File: config.mk
export PLATFORM = asap7
export DESIGN_NAME = complex_vector_addsub_sequencer_flat
export DESIGN_NICKNAME = d
export VERILOG_FILES = /design/src/rtl/complex_vector_addsub_sequencer_if.sv /design/src/rtl/complex_vector_addsub_sequencer.sv /design/src/flat_wrapper.sv
export SDC_FILE = /design/constraint.sdc
export NUM_CORES = 1
export LEC_CHECK = 0
export BUFFER_PORTS_ARGS = -buffer_cell BUFx4_ASAP7_75t_R
export CAP_MARGIN = 20
export CORE_MARGIN = 1
export CORE_UTILIZATION = 30
export CORNER = TC
export DETAILED_ROUTE_END_ITERATION = 6
export PLACE_DENSITY = 0.52
export SYNTH_ARGS = -nofsm -noshare
export SYNTH_HDL_FRONTEND = slang
export SYNTH_SLANG_ARGS = --single-unit
File: constraint.sdc
# times in ps, capacitances in fF
create_clock -name clk -period 380 [get_ports clk]
set_clock_uncertainty 20 [all_clocks]
set_input_delay 76 -clock clk [delete_from_list [all_inputs] [get_ports clk]]
set_output_delay 76 -clock clk [all_outputs]
set_load 2 [all_outputs]
File: src/rtl/complex_vector_addsub_sequencer_if.sv
// Bundles the controller, operand/result RAM and add/sub unit signals seen by the sequencer.
// The master modport is the sequencer; the slave modport is everything it talks to.
interface complex_vector_addsub_sequencer_if #(
  parameter int DATA_W = 64,
  parameter int ADDR_W = 8
);
  logic              start;
  logic [ADDR_W:0]   vec_len;
  logic              op;
  logic              busy;
  logic              finish;
  logic              err;
  logic              rd_en;
  logic [ADDR_W-1:0] rd_addr;
  logic [DATA_W-1:0] a_data;
  logic [DATA_W-1:0] b_data;
  logic              unit_start;
  logic              unit_ce;
  logic              unit_op;
  logic [DATA_W-1:0] unit_A;
  logic [DATA_W-1:0] unit_B;
  logic [DATA_W-1:0] unit_result;
  logic              unit_finish;
  logic              wr_en;
  logic [ADDR_W-1:0] wr_addr;
  logic [DATA_W-1:0] wr_data;

  modport master (
    input  start, vec_len, op, a_data, b_data, unit_result, unit_finish,
    output busy, finish, err, rd_en, rd_addr, unit_start, unit_ce, unit_op,
           unit_A, unit_B, wr_en, wr_addr, wr_data
  );

  modport slave (
    output start, vec_len, op, a_data, b_data, unit_result, unit_finish,
    input  busy, finish, err, rd_en, rd_addr, unit_start, unit_ce, unit_op,
           unit_A, unit_B, wr_en, wr_addr, wr_data
  );
endinterface

File: src/rtl/complex_vector_addsub_sequencer.sv
// Walks a vector job element by element: read operands, start the add/sub unit,
// wait for its finish (with timeout), and write the complex result back.
module complex_vector_addsub_sequencer #(
  parameter int DATA_W  = 64,
  parameter int ADDR_W  = 8,
  parameter int TIMEOUT = 64
) (
  input  logic                            clk,
  input  logic                            rst_n,
  complex_vector_addsub_sequencer_if.master bus
);

  localparam int TW = $clog2(TIMEOUT + 1);
  localparam logic [ADDR_W:0] IDX_ONE = (ADDR_W + 1)'(1);

  typedef enum logic [2:0] {
    S_IDLE,
    S_RD,
    S_LAT,
    S_ISSUE,
    S_WAIT,
    S_WR,
    S_DONE
  } state_e;

  state_e            state_q, state_d;
  logic [ADDR_W:0]   idx_q, idx_d;
  logic [ADDR_W:0]   len_q, len_d;
  logic              op_q, op_d;
  logic              err_q, err_d;
  logic              zfin_q, zfin_d;
  logic [DATA_W-1:0] a_q, a_d;
  logic [DATA_W-1:0] b_q, b_d;
  logic [DATA_W-1:0] res_q, res_d;
  logic [TW-1:0]     timer_q, timer_d;

  always_ff @(posedge clk or negedge rst_n) begin
    if (!rst_n) begin
      state_q <= S_IDLE;
      idx_q   <= '0;
      len_q   <= '0;
      op_q    <= 1'b0;
      err_q   <= 1'b0;
      zfin_q  <= 1'b0;
      a_q     <= '0;
      b_q     <= '0;
      res_q   <= '0;
      timer_q <= '0;
    end else begin
      state_q <= state_d;
      idx_q   <= idx_d;
      len_q   <= len_d;
      op_q    <= op_d;
      err_q   <= err_d;
      zfin_q  <= zfin_d;
      a_q     <= a_d;
      b_q     <= b_d;
      res_q   <= res_d;
      timer_q <= timer_d;
    end
  end

  always_comb begin
    state_d = state_q;
    idx_d   = idx_q;
    len_d   = len_q;
    op_d    = op_q;
    err_d   = err_q;
    zfin_d  = 1'b0;
    a_d     = a_q;
    b_d     = b_q;
    res_d   = res_q;
    timer_d = timer_q;

    case (state_q)
      S_IDLE: begin
        if (bus.start) begin
          err_d = 1'b0;
          // An empty job is acknowledged with a lone finish pulse and never leaves IDLE.
          if (bus.vec_len != '0) begin
            len_d   = bus.vec_len;
            op_d    = bus.op;
            idx_d   = '0;
            state_d = S_RD;
          end else begin
            zfin_d = 1'b1;
          end
        end
      end
      S_RD: begin
        state_d = S_LAT;
      end
      S_LAT: begin
        a_d     = bus.a_data;
        b_d     = bus.b_data;
        state_d = S_ISSUE;
      end
      S_ISSUE: begin
        timer_d = '0;
        state_d = S_WAIT;
      end
      S_WAIT: begin
        if (bus.unit_finish) begin
          res_d   = bus.unit_result;
          state_d = S_WR;
        end else if (timer_q == TW'(TIMEOUT - 1)) begin
          err_d   = 1'b1;
          state_d = S_DONE;
        end else begin
          timer_d = timer_q + 1'b1;
        end
      end
      S_WR: begin
        if (idx_q == len_q - IDX_ONE) begin
          state_d = S_DONE;
        end else begin
          idx_d   = idx_q + IDX_ONE;
          state_d = S_RD;
        end
      end
      S_DONE: begin
        state_d = S_IDLE;
      end
      default: begin
        state_d = S_IDLE;
      end
    endcase
  end

  logic busy_w;
  assign busy_w = (state_q != S_IDLE) && (state_q != S_DONE);

  assign bus.busy       = busy_w;
  assign bus.unit_ce    = busy_w;
  assign bus.finish     = (state_q == S_DONE) || zfin_q;
  assign bus.err        = err_q;
  assign bus.rd_en      = (state_q == S_RD);
  assign bus.rd_addr    = idx_q[ADDR_W-1:0];
  assign bus.unit_start = (state_q == S_ISSUE);
  assign bus.unit_op    = op_q;
  assign bus.unit_A     = a_q;
  assign bus.unit_B     = b_q;
  assign bus.wr_en      = (state_q == S_WR);
  assign bus.wr_addr    = idx_q[ADDR_W-1:0];
  assign bus.wr_data    = res_q;

endmodule

File: src/flat_wrapper.sv
// flat-port wrapper written by rule: the top's interface ports become plain ports
module complex_vector_addsub_sequencer_flat 
#(
  parameter int DATA_W  = 64,
  parameter int ADDR_W  = 8,
  parameter int TIMEOUT = 64
)
  (clk, rst_n, bus_start, bus_vec_len, bus_op, bus_a_data, bus_b_data, bus_unit_result, bus_unit_finish, bus_busy, bus_finish, bus_err, bus_rd_en, bus_rd_addr, bus_unit_start, bus_unit_ce, bus_unit_op, bus_unit_A, bus_unit_B, bus_wr_en, bus_wr_addr, bus_wr_data);
  complex_vector_addsub_sequencer_if #(.DATA_W(DATA_W), .ADDR_W(ADDR_W)) bus_i ();
  input  logic clk;
  input  logic rst_n;
  input wire logic [$bits(bus_i.start)-1:0] bus_start;
  input wire logic [$bits(bus_i.vec_len)-1:0] bus_vec_len;
  input wire logic [$bits(bus_i.op)-1:0] bus_op;
  input wire logic [$bits(bus_i.a_data)-1:0] bus_a_data;
  input wire logic [$bits(bus_i.b_data)-1:0] bus_b_data;
  input wire logic [$bits(bus_i.unit_result)-1:0] bus_unit_result;
  input wire logic [$bits(bus_i.unit_finish)-1:0] bus_unit_finish;
  output wire logic [$bits(bus_i.busy)-1:0] bus_busy;
  output wire logic [$bits(bus_i.finish)-1:0] bus_finish;
  output wire logic [$bits(bus_i.err)-1:0] bus_err;
  output wire logic [$bits(bus_i.rd_en)-1:0] bus_rd_en;
  output wire logic [$bits(bus_i.rd_addr)-1:0] bus_rd_addr;
  output wire logic [$bits(bus_i.unit_start)-1:0] bus_unit_start;
  output wire logic [$bits(bus_i.unit_ce)-1:0] bus_unit_ce;
  output wire logic [$bits(bus_i.unit_op)-1:0] bus_unit_op;
  output wire logic [$bits(bus_i.unit_A)-1:0] bus_unit_A;
  output wire logic [$bits(bus_i.unit_B)-1:0] bus_unit_B;
  output wire logic [$bits(bus_i.wr_en)-1:0] bus_wr_en;
  output wire logic [$bits(bus_i.wr_addr)-1:0] bus_wr_addr;
  output wire logic [$bits(bus_i.wr_data)-1:0] bus_wr_data;
  assign bus_i.start = bus_start;
  assign bus_i.vec_len = bus_vec_len;
  assign bus_i.op = bus_op;
  assign bus_i.a_data = bus_a_data;
  assign bus_i.b_data = bus_b_data;
  assign bus_i.unit_result = bus_unit_result;
  assign bus_i.unit_finish = bus_unit_finish;
  assign bus_busy = bus_i.busy;
  assign bus_finish = bus_i.finish;
  assign bus_err = bus_i.err;
  assign bus_rd_en = bus_i.rd_en;
  assign bus_rd_addr = bus_i.rd_addr;
  assign bus_unit_start = bus_i.unit_start;
  assign bus_unit_ce = bus_i.unit_ce;
  assign bus_unit_op = bus_i.unit_op;
  assign bus_unit_A = bus_i.unit_A;
  assign bus_unit_B = bus_i.unit_B;
  assign bus_wr_en = bus_i.wr_en;
  assign bus_wr_addr = bus_i.wr_addr;
  assign bus_wr_data = bus_i.wr_data;
  complex_vector_addsub_sequencer #(.DATA_W(DATA_W), .ADDR_W(ADDR_W), .TIMEOUT(TIMEOUT)) u_core (.clk(clk), .rst_n(rst_n), .bus(bus_i));
endmodule
# Word-level counts from Yosys, hierarchy flattened
# Cells that the tools add are included.
# totals
inputBits,206
register_bits,223
out_inout_bits,216
word_cells,63
# classes
n_reduce_logical,14
n_eq_ne,16
addsub,3
n_mux,20
# op_table
operator,count
9-bit 2-to-1 mux,3
3-bit one-hot mux with 6 select lines,1
9-bit one-hot mux with 2 select lines,1
3-bit 2-to-1 mux,5
7-bit 2-to-1 mux,2
7-bit one-hot mux with 2 select lines,1
9-bit by 1-bit adder with 9-bit output (second input constant),1
3-bit equality test (second input constant),3
9-bit equality test,1
3-bit AND reduction,3
9-bit nonzero test,1
9-bit by 1-bit subtractor with 9-bit output (second input constant),1
2-bit inequality test (second input constant),4
4-bit AND reduction,2
7-bit by 1-bit adder with 7-bit output (second input constant),1
7-bit by 6-bit equality test with 1-bit output (second input constant),1
3-bit by 2-bit equality test with 1-bit output (second input constant),2
1-bit 2-to-1 mux,6
2-bit nonzero test,3
2-bit by 1-bit inequality test with 1-bit output (second input constant),2
3-bit by 1-bit equality test with 1-bit output (second input constant),1
3-bit zero test,1
3-bit by 2-bit inequality test with 1-bit output (second input constant),1
3-bit inequality test (second input constant),1
5 further kinds,5

# Longest topological paths before layout
# Gate-level depths: netlist of run 1.
# depth
word_depth,4
mapped_depth,9
depth_no_buf,7

# Least setup slack after synthesis of run 1
# No wires, ideal clock.
# synth_timing
path_type,register -> register
startpoint,reg u_core.len_q[2]
endpoint,reg u_core.idx_q[5]
period_less_slack_ps,352.5
setup_ps,26.8
slack_ps,27.5
path_stages_with_launch,8
path_buffers,1
t_required_ps,333.2
arrival_ps,305.7
path_cell_list,DFFASRHQNx1 -> AND5x1 -> XNOR2x2 -> OR3x1 -> OR5x1 -> BUFx6f -> OA211x2 -> OAI22x1
# synth_between
elab_chain_cells,4
# synth_rtl
element,line,text
start: declaration,complex_vector_addsub_sequencer.sv:28,"logic [ADDR_W:0] len_q, len_d;"
start signal: assignment,complex_vector_addsub_sequencer.sv:52,len_q <= len_d;
9-bit by 1-bit subtractor with 9-bit output,complex_vector_addsub_sequencer.sv:114,if (idx_q == len_q - IDX_ONE) begin
9-bit equality test,complex_vector_addsub_sequencer.sv:114,
2-bit inequality test (no source line),--,
4-bit AND reduction (no source line),--,
end signal: assignment,complex_vector_addsub_sequencer.sv:51,idx_q <= idx_d;
end: declaration,complex_vector_addsub_sequencer.sv:27,"logic [ADDR_W:0] idx_q, idx_d;"
# Every way passes these cells.
# A chain may end at the register's enable or synchronous reset.

# Worst setup path after layout of run 1
# layout_timing
startpoint,reg u_core.state_q[1]
endpoint,out bus_wr_en
# layout_between
elab_chain_cells,1
# layout_rtl
element,line,text
start: declaration,complex_vector_addsub_sequencer.sv:26,"state_e state_q, state_d;"
start signal: assignment,complex_vector_addsub_sequencer.sv:50,state_q <= state_d;
3-bit equality test,complex_vector_addsub_sequencer.sv:143,assign bus.wr_en = (state_q == S_WR);
end: declaration,flat_wrapper.sv:29,output wire logic [$bits(bus_i.wr_en)-1:0] bus_wr_en;
# Every way passes these cells.

==> impl_metrics.py, run 1 <==
metrics = {
    "setup_path": {
        "slowest_stage": "DFFASRHQNx1",
        "crit_path_cell_trace": "BUFx3 > INVx1 > OR3x2 > INVx3 > BUFx4",
        "required_ps": 284,
        "worstSetupPathType": "reg2out",
        "start_kind": "flop",
        "cp_max_fo": 7,
        "critPathMaxStageDelay_ps": 59,
        "crit_start": "u_core.state_q[1]",
        "reg2reg_from": "u_core.len_q[1]",
        "cp-end-kind": "primary output",
        "arrival_ps": 274,
    },
    "pwr": {
        "p_seq_share_pct": 34.6,
        "p_int_mw": 2.50,
        "switching_share_pct": 35.5,
        "leakagePower_nw": 163,
        "peakVddDrop_uv": 6130,
        "powerDensity_nw_per_um2": 17600,
        "combPwrFrac_pct": 51.3,
        "p_switching_mw": 1.38,
        "clockPowerShare_pct": 14.1,
        "total_power_mw": 3.87,
    },
    "flow_run": {
        "cap_viol_max_count": 0,
    },
    "routing": {
        "dr.pass1.iters": 4,
        "first_iter_violations": 278,
        "drtAntennaViolNets": 0,
        "viasPerCell": 6.06,
        "wl_mm": 4.19,
        "num_vias": 12000,
        "route.detailed.drc": 0,
        "wl_per_cell_um": 2.11,
    },
    "placed_design": {
        "place.gp.congestion": 0.575,
        "placed_area_sq_um": 204,
        "dp_slack_ps": 3.34,
        "dp_hpwl_mm": 3.12,
        "dp.cells": 1814,
        "io_buffers": 421,
    },
    "timing": {
        "clock.fmax_mhz": 2710,
        "tightest_slew_ps": 211,
        "slew_violations": 0,
        "finalCritPeriodShare_pct": 97.3,
        "rsz0062_at_grt": "no",
        "slew_headroom_pct": 34.0,
        "finalSetupViolCount": 0,
        "fin_ws_ps": 10.4,
        "hold_violations": 0,
        "final.setup.tns_ps": 0,
        "layout_min_cycle_time_ps": 370,
    },
    "synthesis": {
        "synth_warnings": 1,
        "synth-seq-area-share_pct": 56.6,
        "synth_area_sq_um": 149,
        "synth_top_area_share_pct": 56.6,
        "netlist_instances": 1054,
        "ys_top_cells_by_area": "DFFASRHQNx1 57%, AO21x1 13%, NOR2x1 8.6%",
        "yosys.area.top_type": "DFFASRHQNx1",
        "synth-async-reset-ratio_pct": 100,
        "synth_flop_cell": "DFFASRHQNx1",
        "avgSynthCellArea_sq_um": 0.142,
        "synthDistinctLibCells": 31,
        "ys_ff_latch": 223,
        "yosysMostFrequentCell": "DFFASRHQNx1",
        "synth_common_cells": "223 x DFFASRHQNx1, 216 x AO21x1, 214 x INVx1, 147 x NOR2x1, 76 x BUFx2",
    },
    "clocking": {
        "cts_tree": "done",
        "root_buffer": "BUFx8",
        "cts_max_path_buffers": 3,
        "cts_buffers": 15,
        "clock_latency_ps": 84,
        "cts-htree-levels": 1,
        "cts_sinks": 223,
        "cts.reportedPaths.clkPinSlew_ps": 16,
    },
    "grt": {
        "grt_max_degree": 69,
        "grt_usage_pct": 8.29,
        "grt-ovfl-total": 0,
        "grt_pass1_vias": 11300,
        "grt_pass1_wl_mm": 6.31,
    },
    "die": {
        "start_util_pct": 30.3,
        "placement_rows": 82,
        "dieArea_sq_um": 591,
        "die_w_um": 24.3,
        "core_area_sq_um": 493,
        "die_y_um": 24.3,
        "io_pins": 422,
    },
    "finish": {
        "diodes": 0,
        "syn_to_final_growth_pct": 47.7,
        "stdcell_area_sq_um": 221,
        "instances_no_fill": 1984,
        "finalNetCount": 2017,
        "drive_gt1_share_pct": 37.0,
    },
    "hold_path": {
        "hp-class": "in2reg",
        "min-delay-start": "bus_vec_len[0]",
    },
    "status": {
        "status": "complete, no violations",
    },
}
==> repair_timing <==
action                     in CTS  in global routing
setup endpoints to repair       1                  4
hold endpoints to repair      205                  4
hold buffers                  140                  1
cloned                          0                  0
setup buffers                   1                  2
resized for setup               2                  0
pin swaps                       1                  0
==> power by group through the flow <==
stage	sequential [mW]	clock [mW]	combinational, mW
2_1_floorplan	1.33	0	1.22
3_3_place_gp	1.35	0	1.96
3_5_place_dp	1.36	0	1.96
4_1_cts	1.34	0.559	2.00
5_1_grt	1.36	0.579	2.09
6_report	1.34	0.545	1.99
==> worst paths after layout <==
| kind | end | slack [ps] | depth (start not counted) |
|---|---|---|---|
| min | u_core.len_q[0] | 5 | 2 |
| min reg2reg | u_core.timer_q[6] | 48 | 2 |
| max | bus_wr_en | 10 | 5 |
| max in group asynchronous | u_core.bus.wr_data[43] | 174 | 5 |
| max reg2reg | u_core.idx_q[7] | 11 | 6 |
| min in group asynchronous | u_core.bus.unit_B[38] | 18 | 4 |
==> critical path, delay by kind of cell (launching register included) <==
family,cells,cell delay (ps)
DFF,1,59
and+or+nand+nor,1,41
buffers and inverters,4,88
==> routing by layer <==
metal	up-vias	track usage [%]	wire length [um]	share of wire, %
M1	4549	-	-	-
M2	6455	19.3	1630	39
M3	783	15.0	1770	42
M4	233	4.33	564	13
M5	2	2.44	224	5.3
M6	0	0	0	0
M7	-	0	0	0
==> kinds of logic (layout without fill, tap and decap cells) <==
logic type	Yosys count	after routing	synth area share [%]
AOI/OAI and AO/OA	243	243	14.9
xor gates and xnor gates	15	15	1.61
buffers and inverters	295	839	10.4
DFF	223	223	56.6
other	1	223	0.0293
and+or+nand+nor	277	277	16.5
==> sequential cells by signal (all words and copies together), names as in the netlist <==
register and cells:
u_core.zfin_q 1, u_core.bus.unit_op 1, u_core.len_q 9, u_core.bus.wr_data 64, u_core.timer_q 7, u_core.state_q 3, u_core.bus.unit_A 64, u_core.bus.err 1
u_core.idx_q 9, u_core.bus.unit_B 64
==> final cells by class <==
cell class              count  area [sq um]
fillers                  2581           272
flip-flops and latches    223          84.5
repair buffers            597          57.1
multi-input cells         535          49.3
tie cells                 223          9.75
inverters                 216          9.49
clock buffers              19          5.00
well taps                 164          4.78
clock inverters             7         0.642
==> placed cells by master (no fill, tap or decap), types with 9 or more instances in the layout <==
master / Yosys / final
BUFx16f: 0 / 12
BUFx3: 0 / 22
BUFx6f: 3 / 14
TIEHIx1: 1 / 223
AND3x1: 75 / 75
AND2x2: 13 / 13
BUFx4: 0 / 420
OR3x1: 12 / 11
XNOR2x2: 13 / 13
INVx1: 214 / 214
OR4x1: 9 / 9
NOR2x1: 147 / 147
OA21x2: 9 / 9
AO21x1: 216 / 216
DFFASRHQNx1: 223 / 223
BUFx2: 76 / 142
==> through the flow <==
stage | hold slack, ps | utilization, %
after floorplan | 34.8 | -
after global placement | 48.9 | 41.5
after detailed placement | 49.0 | 41.5
after CTS | 1.39 | 44.7
after global routing | 2.45 | 44.8
final | 4.59 | 44.8
No activity file was read; power rests on OpenSTA's default activity.
==> inputs of run 2 (changes only) <==
--- a/config.mk
+++ b/config.mk
@@ -7,11 +7,13 @@
 export LEC_CHECK = 0
 export BUFFER_PORTS_ARGS = -buffer_cell BUFx4_ASAP7_75t_R
 export CAP_MARGIN = 20
+export CELL_PAD_IN_SITES_DETAIL_PLACEMENT = 0
+export CELL_PAD_IN_SITES_GLOBAL_PLACEMENT = 1
 export CORE_MARGIN = 1
 export CORE_UTILIZATION = 30
 export CORNER = TC
 export DETAILED_ROUTE_END_ITERATION = 6
-export PLACE_DENSITY = 0.52
+export PLACE_DENSITY = 0.64
 export SYNTH_ARGS = -nofsm -noshare
 export SYNTH_HDL_FRONTEND = slang
 export SYNTH_SLANG_ARGS = --single-unit
==> constraint.sdc (replaced) <==
# times in ps, capacitances in fF
create_clock -name clk -period 370 [get_ports clk]
set_clock_uncertainty 20 [all_clocks]
set_input_delay 74 -clock clk [delete_from_list [all_inputs] [get_ports clk]]
set_output_delay 74 -clock clk [all_outputs]
set_load 2 [all_outputs]
==> run 2 against run 1 <==
  * Sequential share of layout area hardly changed
  * Clock-buffer cell count is the same
  * Sequential power grew 3%
  * Sequential cell count stayed put
  * Utilization is 0.056 points higher
  * Non-clock buffer count is 2 higher
  * Largest power group unchanged
==> impl_metrics.py, run 2 (same netlist as run 1, synthesis figures left out) <==
metrics = {
    "placed_design": {
        "io_buffers": 421,
        "dp_slack_ps": 6.50,
        "dp.cells": 1817,
        "dp_hpwl_mm": 3.16,
        "place.gp.congestion": 0.568,
        "placed_area_sq_um": 205,
    },
    "routing": {
        "dr.pass1.iters": 4,
        "num_vias": 11900,
        "drtAntennaViolNets": 0,
        "first_iter_violations": 249,
        "wl_m3_mm": 1.83,
        "wl_m4_um": 536,
        "route.detailed.drc": 0,
        "wl_mm": 4.26,
        "wl_per_cell_um": 2.15,
        "m2_length_mm": 1.64,
        "viasPerCell": 6.02,
    },
    "pwr": {
        "p_int_mw": 2.56,
        "powerDensity_nw_per_um2": 18000,
        "p_seq_share_pct": 34.7,
        "leakagePower_nw": 164,
        "total_power_mw": 3.97,
        "switching_share_pct": 35.5,
        "peakVddDrop_uv": 5700,
        "p_switching_mw": 1.41,
        "clockPowerShare_pct": 13.7,
        "combPwrFrac_pct": 51.5,
    },
    "finish": {
        "syn_to_final_growth_pct": 47.9,
        "diodes": 0,
        "drive_gt1_share_pct": 37.0,
        "instances_no_fill": 1984,
        "fin_util_pct": 44.8,
        "final_common_cell": "BUFx4",
        "mostFrequentLayoutCells": "420 x BUFx4, 223 x DFFASRHQNx1, 223 x TIEHIx1",
        "stdcell_area_sq_um": 221,
        "finalNetCount": 2019,
    },
    "timing": {
        "layout_min_cycle_time_ps": 361,
        "fin_ws_ps": 8.67,
        "tightest_slew_ps": 168,
        "rsz0062_at_grt": "no",
        "final.setup.tns_ps": 0,
        "slew_headroom_pct": 47.6,
        "holdWs_ps": 4.16,
        "finalSetupViolCount": 0,
        "slew_violations": 0,
        "clock.fmax_mhz": 2770,
        "finalCritPeriodShare_pct": 97.7,
        "hold_violations": 0,
    },
    "grt": {
        "grt_max_degree": 75,
        "grt-ovfl-total": 0,
        "grt_pass1_vias": 11300,
        "grt_pass1_wl_mm": 6.43,
        "grt_usage_pct": 8.55,
    },
    "die": {
        "io_pins": 422,
        "die_y_um": 24.3,
        "start_util_pct": 30.3,
        "core_area_sq_um": 493,
        "die_w_um": 24.3,
        "dieArea_sq_um": 591,
        "placement_rows": 82,
    },
    "status": {
        "status": "complete, no violations",
    },
    "flow_run": {
        "cap_viol_max_count": 0,
    },
    "hold_path": {
        "hp-class": "in2reg",
    },
    "clocking": {
        "cts_sinks": 223,
        "cts-htree-levels": 1,
        "cts_max_path_buffers": 3,
        "clock_latency_ps": 82,
        "root_buffer": "BUFx8",
        "cts.reportedPaths.clkPinSlew_ps": 15,
        "cts_tree": "done",
        "cts_buffers": 15,
    },
    "setup_path": {
        "arrival_ps": 406,
        "required_ps": 415,
        "start_kind": "flop",
        "cp_max_fo": 5,
        "cp-end-kind": "flop",
        "worstSetupPathType": "reg2reg",
    },
}
-- run 2: changes by cell type in the layout (fill, tap and decap cells not counted), moves of 2 or more --
| cell | change |
|---|---|
| BUFx3 | +7 |
| BUFx6f | -6 |
| INVx4 | -2 |
| BUFx10 | +3 |
| BUFx2 | -2 |
-- run 2: routing by layer --
metal | part of all wire, % | vias up | track usage [%]
M1 | - | 4551 | -
M2 | 39 | 6426 | 19.7
M3 | 43 | 743 | 15.7
M4 | 13 | 228 | 4.23
M5 | 5.9 | 0 | 2.74
M6 | 0 | 0 | 0
M7 | 0 | - | 0
-- run 2: final cells by class --
type	instances	area, sq um
sequential	223	84.5
fill	2531	272
inverter	216	9.48
multi-input combinational	535	49.3
tap	164	4.78
timing repair buffer	599	57.7
clock buffer	19	4.90
clock inverter	5	0.467
tie	223	9.75
-- run 2: final timing paths --
kind	from	to	slack (ps)	cells after the start
max reg2reg	u_core.len_q[1]	u_core.idx_q[4]	9	9
min in group asynchronous	rst_n	u_core.bus.wr_data[31]	10	3
min reg2reg	u_core.timer_q[6]	u_core.timer_q[6]	48	2
min	bus_vec_len[4]	u_core.len_q[4]	4	2
max	u_core.len_q[1]	u_core.idx_q[4]	9	9
max in group asynchronous	rst_n	u_core.bus.unit_A[9]	249	3
-- run 2: timing repair --
action                                  in CTS  in global routing
endpoints found under the hold margin      172                  0
endpoints found under the setup margin       2                  2
resized for setup                            0                  1
setup buffers                                2                  3
hold buffers                               138                  0
-- run 2: power by group through the flow --
stage / clock (mW) / sequential, mW / combinational, mW
6_report: 0.545 / 1.38 / 2.05
5_1_grt: 0.577 / 1.40 / 2.15
4_1_cts: 0.559 / 1.38 / 2.06
3_5_place_dp: 0 / 1.40 / 2.02
3_3_place_gp: 0 / 1.39 / 2.02
2_1_floorplan: 0 / 1.37 / 1.25
-- run 2: worst max-delay path, cell delays in order (launching register included) --
cell         delay (ps)
DFFASRHQNx1          74
BUFx3                29
BUFx3                20
XOR2x2               26
OR3x1                31
AO31x2               21
OR5x1                54
BUFx3                32
AO21x1               26
OAI21x1               9
==> inputs of run 3 (changes only) <==
--- a/config.mk
+++ b/config.mk
@@ -14,6 +14,7 @@
 export CORNER = TC
 export DETAILED_ROUTE_END_ITERATION = 6
 export PLACE_DENSITY = 0.64
+export SETUP_SLACK_MARGIN = 10.0
 export SYNTH_ARGS = -nofsm -noshare
 export SYNTH_HDL_FRONTEND = slang
 export SYNTH_SLANG_ARGS = --single-unit
==> run 3 against run 2 <==
  * Register-to-register slack improved by 4 ps
  * Clock-buffer cell count did not move
  * Die area is the same
  * Fmax up 1.1%
  * Sequential cell count stayed put
  * Global-route usage about the same
  * Combinational power hardly changed
  * Sequential power about the same
  * Utilization increased by 0.13 points
  * Via count up 0.25%
  * First-iteration DRC count increased by 2.8%
  * Final area up 0.28%
  * Largest cell class unchanged
==> impl_metrics.py, run 3 (same netlist as run 1, synthesis figures left out) <==
metrics = {
    "setup_path": {
        "reg2regPathDepth": 9,
        "worstSetupPathType": "reg2reg",
        "crit_start": "u_core.len_q[1]",
        "cp-end-kind": "flop",
        "r2r_slack_ps": 13,
        "start_kind": "flop",
        "cp_max_fo": 5,
        "required_ps": 415,
        "timing.rr.end": "u_core.idx_q[4]",
        "reg2reg_from": "u_core.len_q[1]",
        "arrival_ps": 402,
    },
    "timing": {
        "clock.fmax_mhz": 2800,
        "finalSetupViolCount": 0,
        "layout_min_cycle_time_ps": 357,
        "rsz0062_at_grt": "yes",
        "final.setup.tns_ps": 0,
        "hold_violations": 0,
        "tightest_slew_ps": 168,
        "slew_violations": 0,
        "finalCritPeriodShare_pct": 96.6,
        "slew_headroom_pct": 47.5,
    },
    "status": {
        "status": "complete, no violations",
    },
    "clocking": {
        "cts_sinks": 223,
        "cts_max_path_buffers": 3,
        "clock_latency_ps": 82,
        "cts_buffers": 15,
        "root_buffer": "BUFx8",
        "cts-htree-levels": 1,
        "cts_tree": "done",
        "cts.reportedPaths.clkPinSlew_ps": 15,
    },
    "finish": {
        "mostFrequentLayoutCells": "419 x BUFx4, 223 x DFFASRHQNx1, 223 x TIEHIx1",
        "drive_gt1_share_pct": 37.3,
        "finalNetCount": 2024,
        "final_common_cell": "BUFx4",
        "syn_to_final_growth_pct": 48.4,
        "diodes": 0,
        "stdcell_area_sq_um": 222,
    },
    "die": {
        "placement_rows": 82,
        "core_area_sq_um": 493,
        "start_util_pct": 30.3,
        "io_pins": 422,
        "dieArea_sq_um": 591,
        "die_y_um": 24.3,
        "die_w_um": 24.3,
    },
    "routing": {
        "first_iter_violations": 256,
        "drtAntennaViolNets": 0,
        "wl_m3_mm": 1.84,
        "num_vias": 12000,
        "wl_per_cell_um": 2.15,
        "wl_m4_um": 541,
        "m2_length_mm": 1.64,
        "viasPerCell": 6.02,
        "wl_mm": 4.27,
        "dr.pass1.iters": 4,
        "route.detailed.drc": 0,
    },
    "grt": {
        "grt_pass1_wl_mm": 6.44,
        "grt_max_degree": 75,
        "grt_usage_pct": 8.56,
        "grt-ovfl-total": 0,
        "grt_pass1_vias": 11400,
    },
    "flow_run": {
        "cap_viol_max_count": 0,
    },
    "hold_path": {
        "min-delay-start": "bus_vec_len[4]",
        "min_path_cells": 2,
        "hp-class": "in2reg",
        "hold_end": "u_core.len_q[4]",
    },
    "placed_design": {
        "dp_hpwl_mm": 3.16,
        "placed_area_sq_um": 205,
        "place.gp.congestion": 0.568,
        "io_buffers": 421,
    },
    "pwr": {
        "leakagePower_nw": 165,
        "powerDensity_nw_per_um2": 18000,
        "peakVddDrop_uv": 5700,
    },
}
run 3: cell types whose count changed in the layout (fill, tap and decap cells not counted), sizes merged:
cell | before | now
BUF | 618 | 623
run 3: how the worst max path moves through the flow:
stage,endpoint,slack [ps],depth (start not counted)
after detailed placement,u_core.idx_q[5],6,8
final,u_core.idx_q[4],13,9
after global placement,u_core.idx_q[5],8,8
after global routing,u_core.idx_q[4],6,9
after floorplan,u_core.idx_q[5],17,7
after CTS,u_core.idx_q[4],10,9
run 3: where the power goes:
group          total [mW]  internal [mW]  switching, mW
combinational        2.06           1.12          0.945
clock               0.545          0.283          0.262
sequential           1.38           1.17          0.204
run 3: final cells by class:
cell class / count / area [sq um]
clock inverters: 5 / 0.467
repair buffers: 604 / 58.2
well taps: 164 / 4.78
clock buffers: 19 / 4.90
multi-input cells: 535 / 49.4
tie cells: 223 / 9.75
flip-flops and latches: 223 / 84.5
inverters: 216 / 9.49
fillers: 2541 / 271
run 3: timing repair:
action,4_1_cts,5_1_grt
cloned,0,0
setup endpoints to repair,4,10
setup buffers,5,5
pin swaps,0,2
resized for setup,1,5
endpoints found under the hold margin,172,0
hold buffers,138,0
run 3: critical path: stages (launching register included):
cell	delay, ps
DFFASRHQNx1	73
BUFx3	29
BUFx6f	18
XOR2x2	25
OR3x1	31
AO31x2	22
OR5x1	55
BUFx3	32
AO21x1	25
OAI21x1	8
run 3: per-layer routing:
metal	share of wire, %	GRT usage (%)
M7	0	0
M5	5.9	2.74
M4	13	4.23
M2	38	19.7
M3	43	15.8
M6	0	0
run 3: per-stage QoR:
step / setup WS (ps) / cells / util (%) / hold WS [ps] / power (mW)
floorplan: 17.5 / 1276 / - / 32.8 / 2.62
global placement: 7.90 / 1817 / 41.6 / 49.5 / 3.41
detailed placement: 6.50 / 1817 / 41.6 / 48.5 / 3.42
CTS: 10.4 / 1984 / 44.8 / 0.879 / 4.01
global route: 5.99 / 1989 / 45.0 / 0.360 / 4.15
finish: 12.7 / 1989 / 45.0 / 4.03 / 3.99
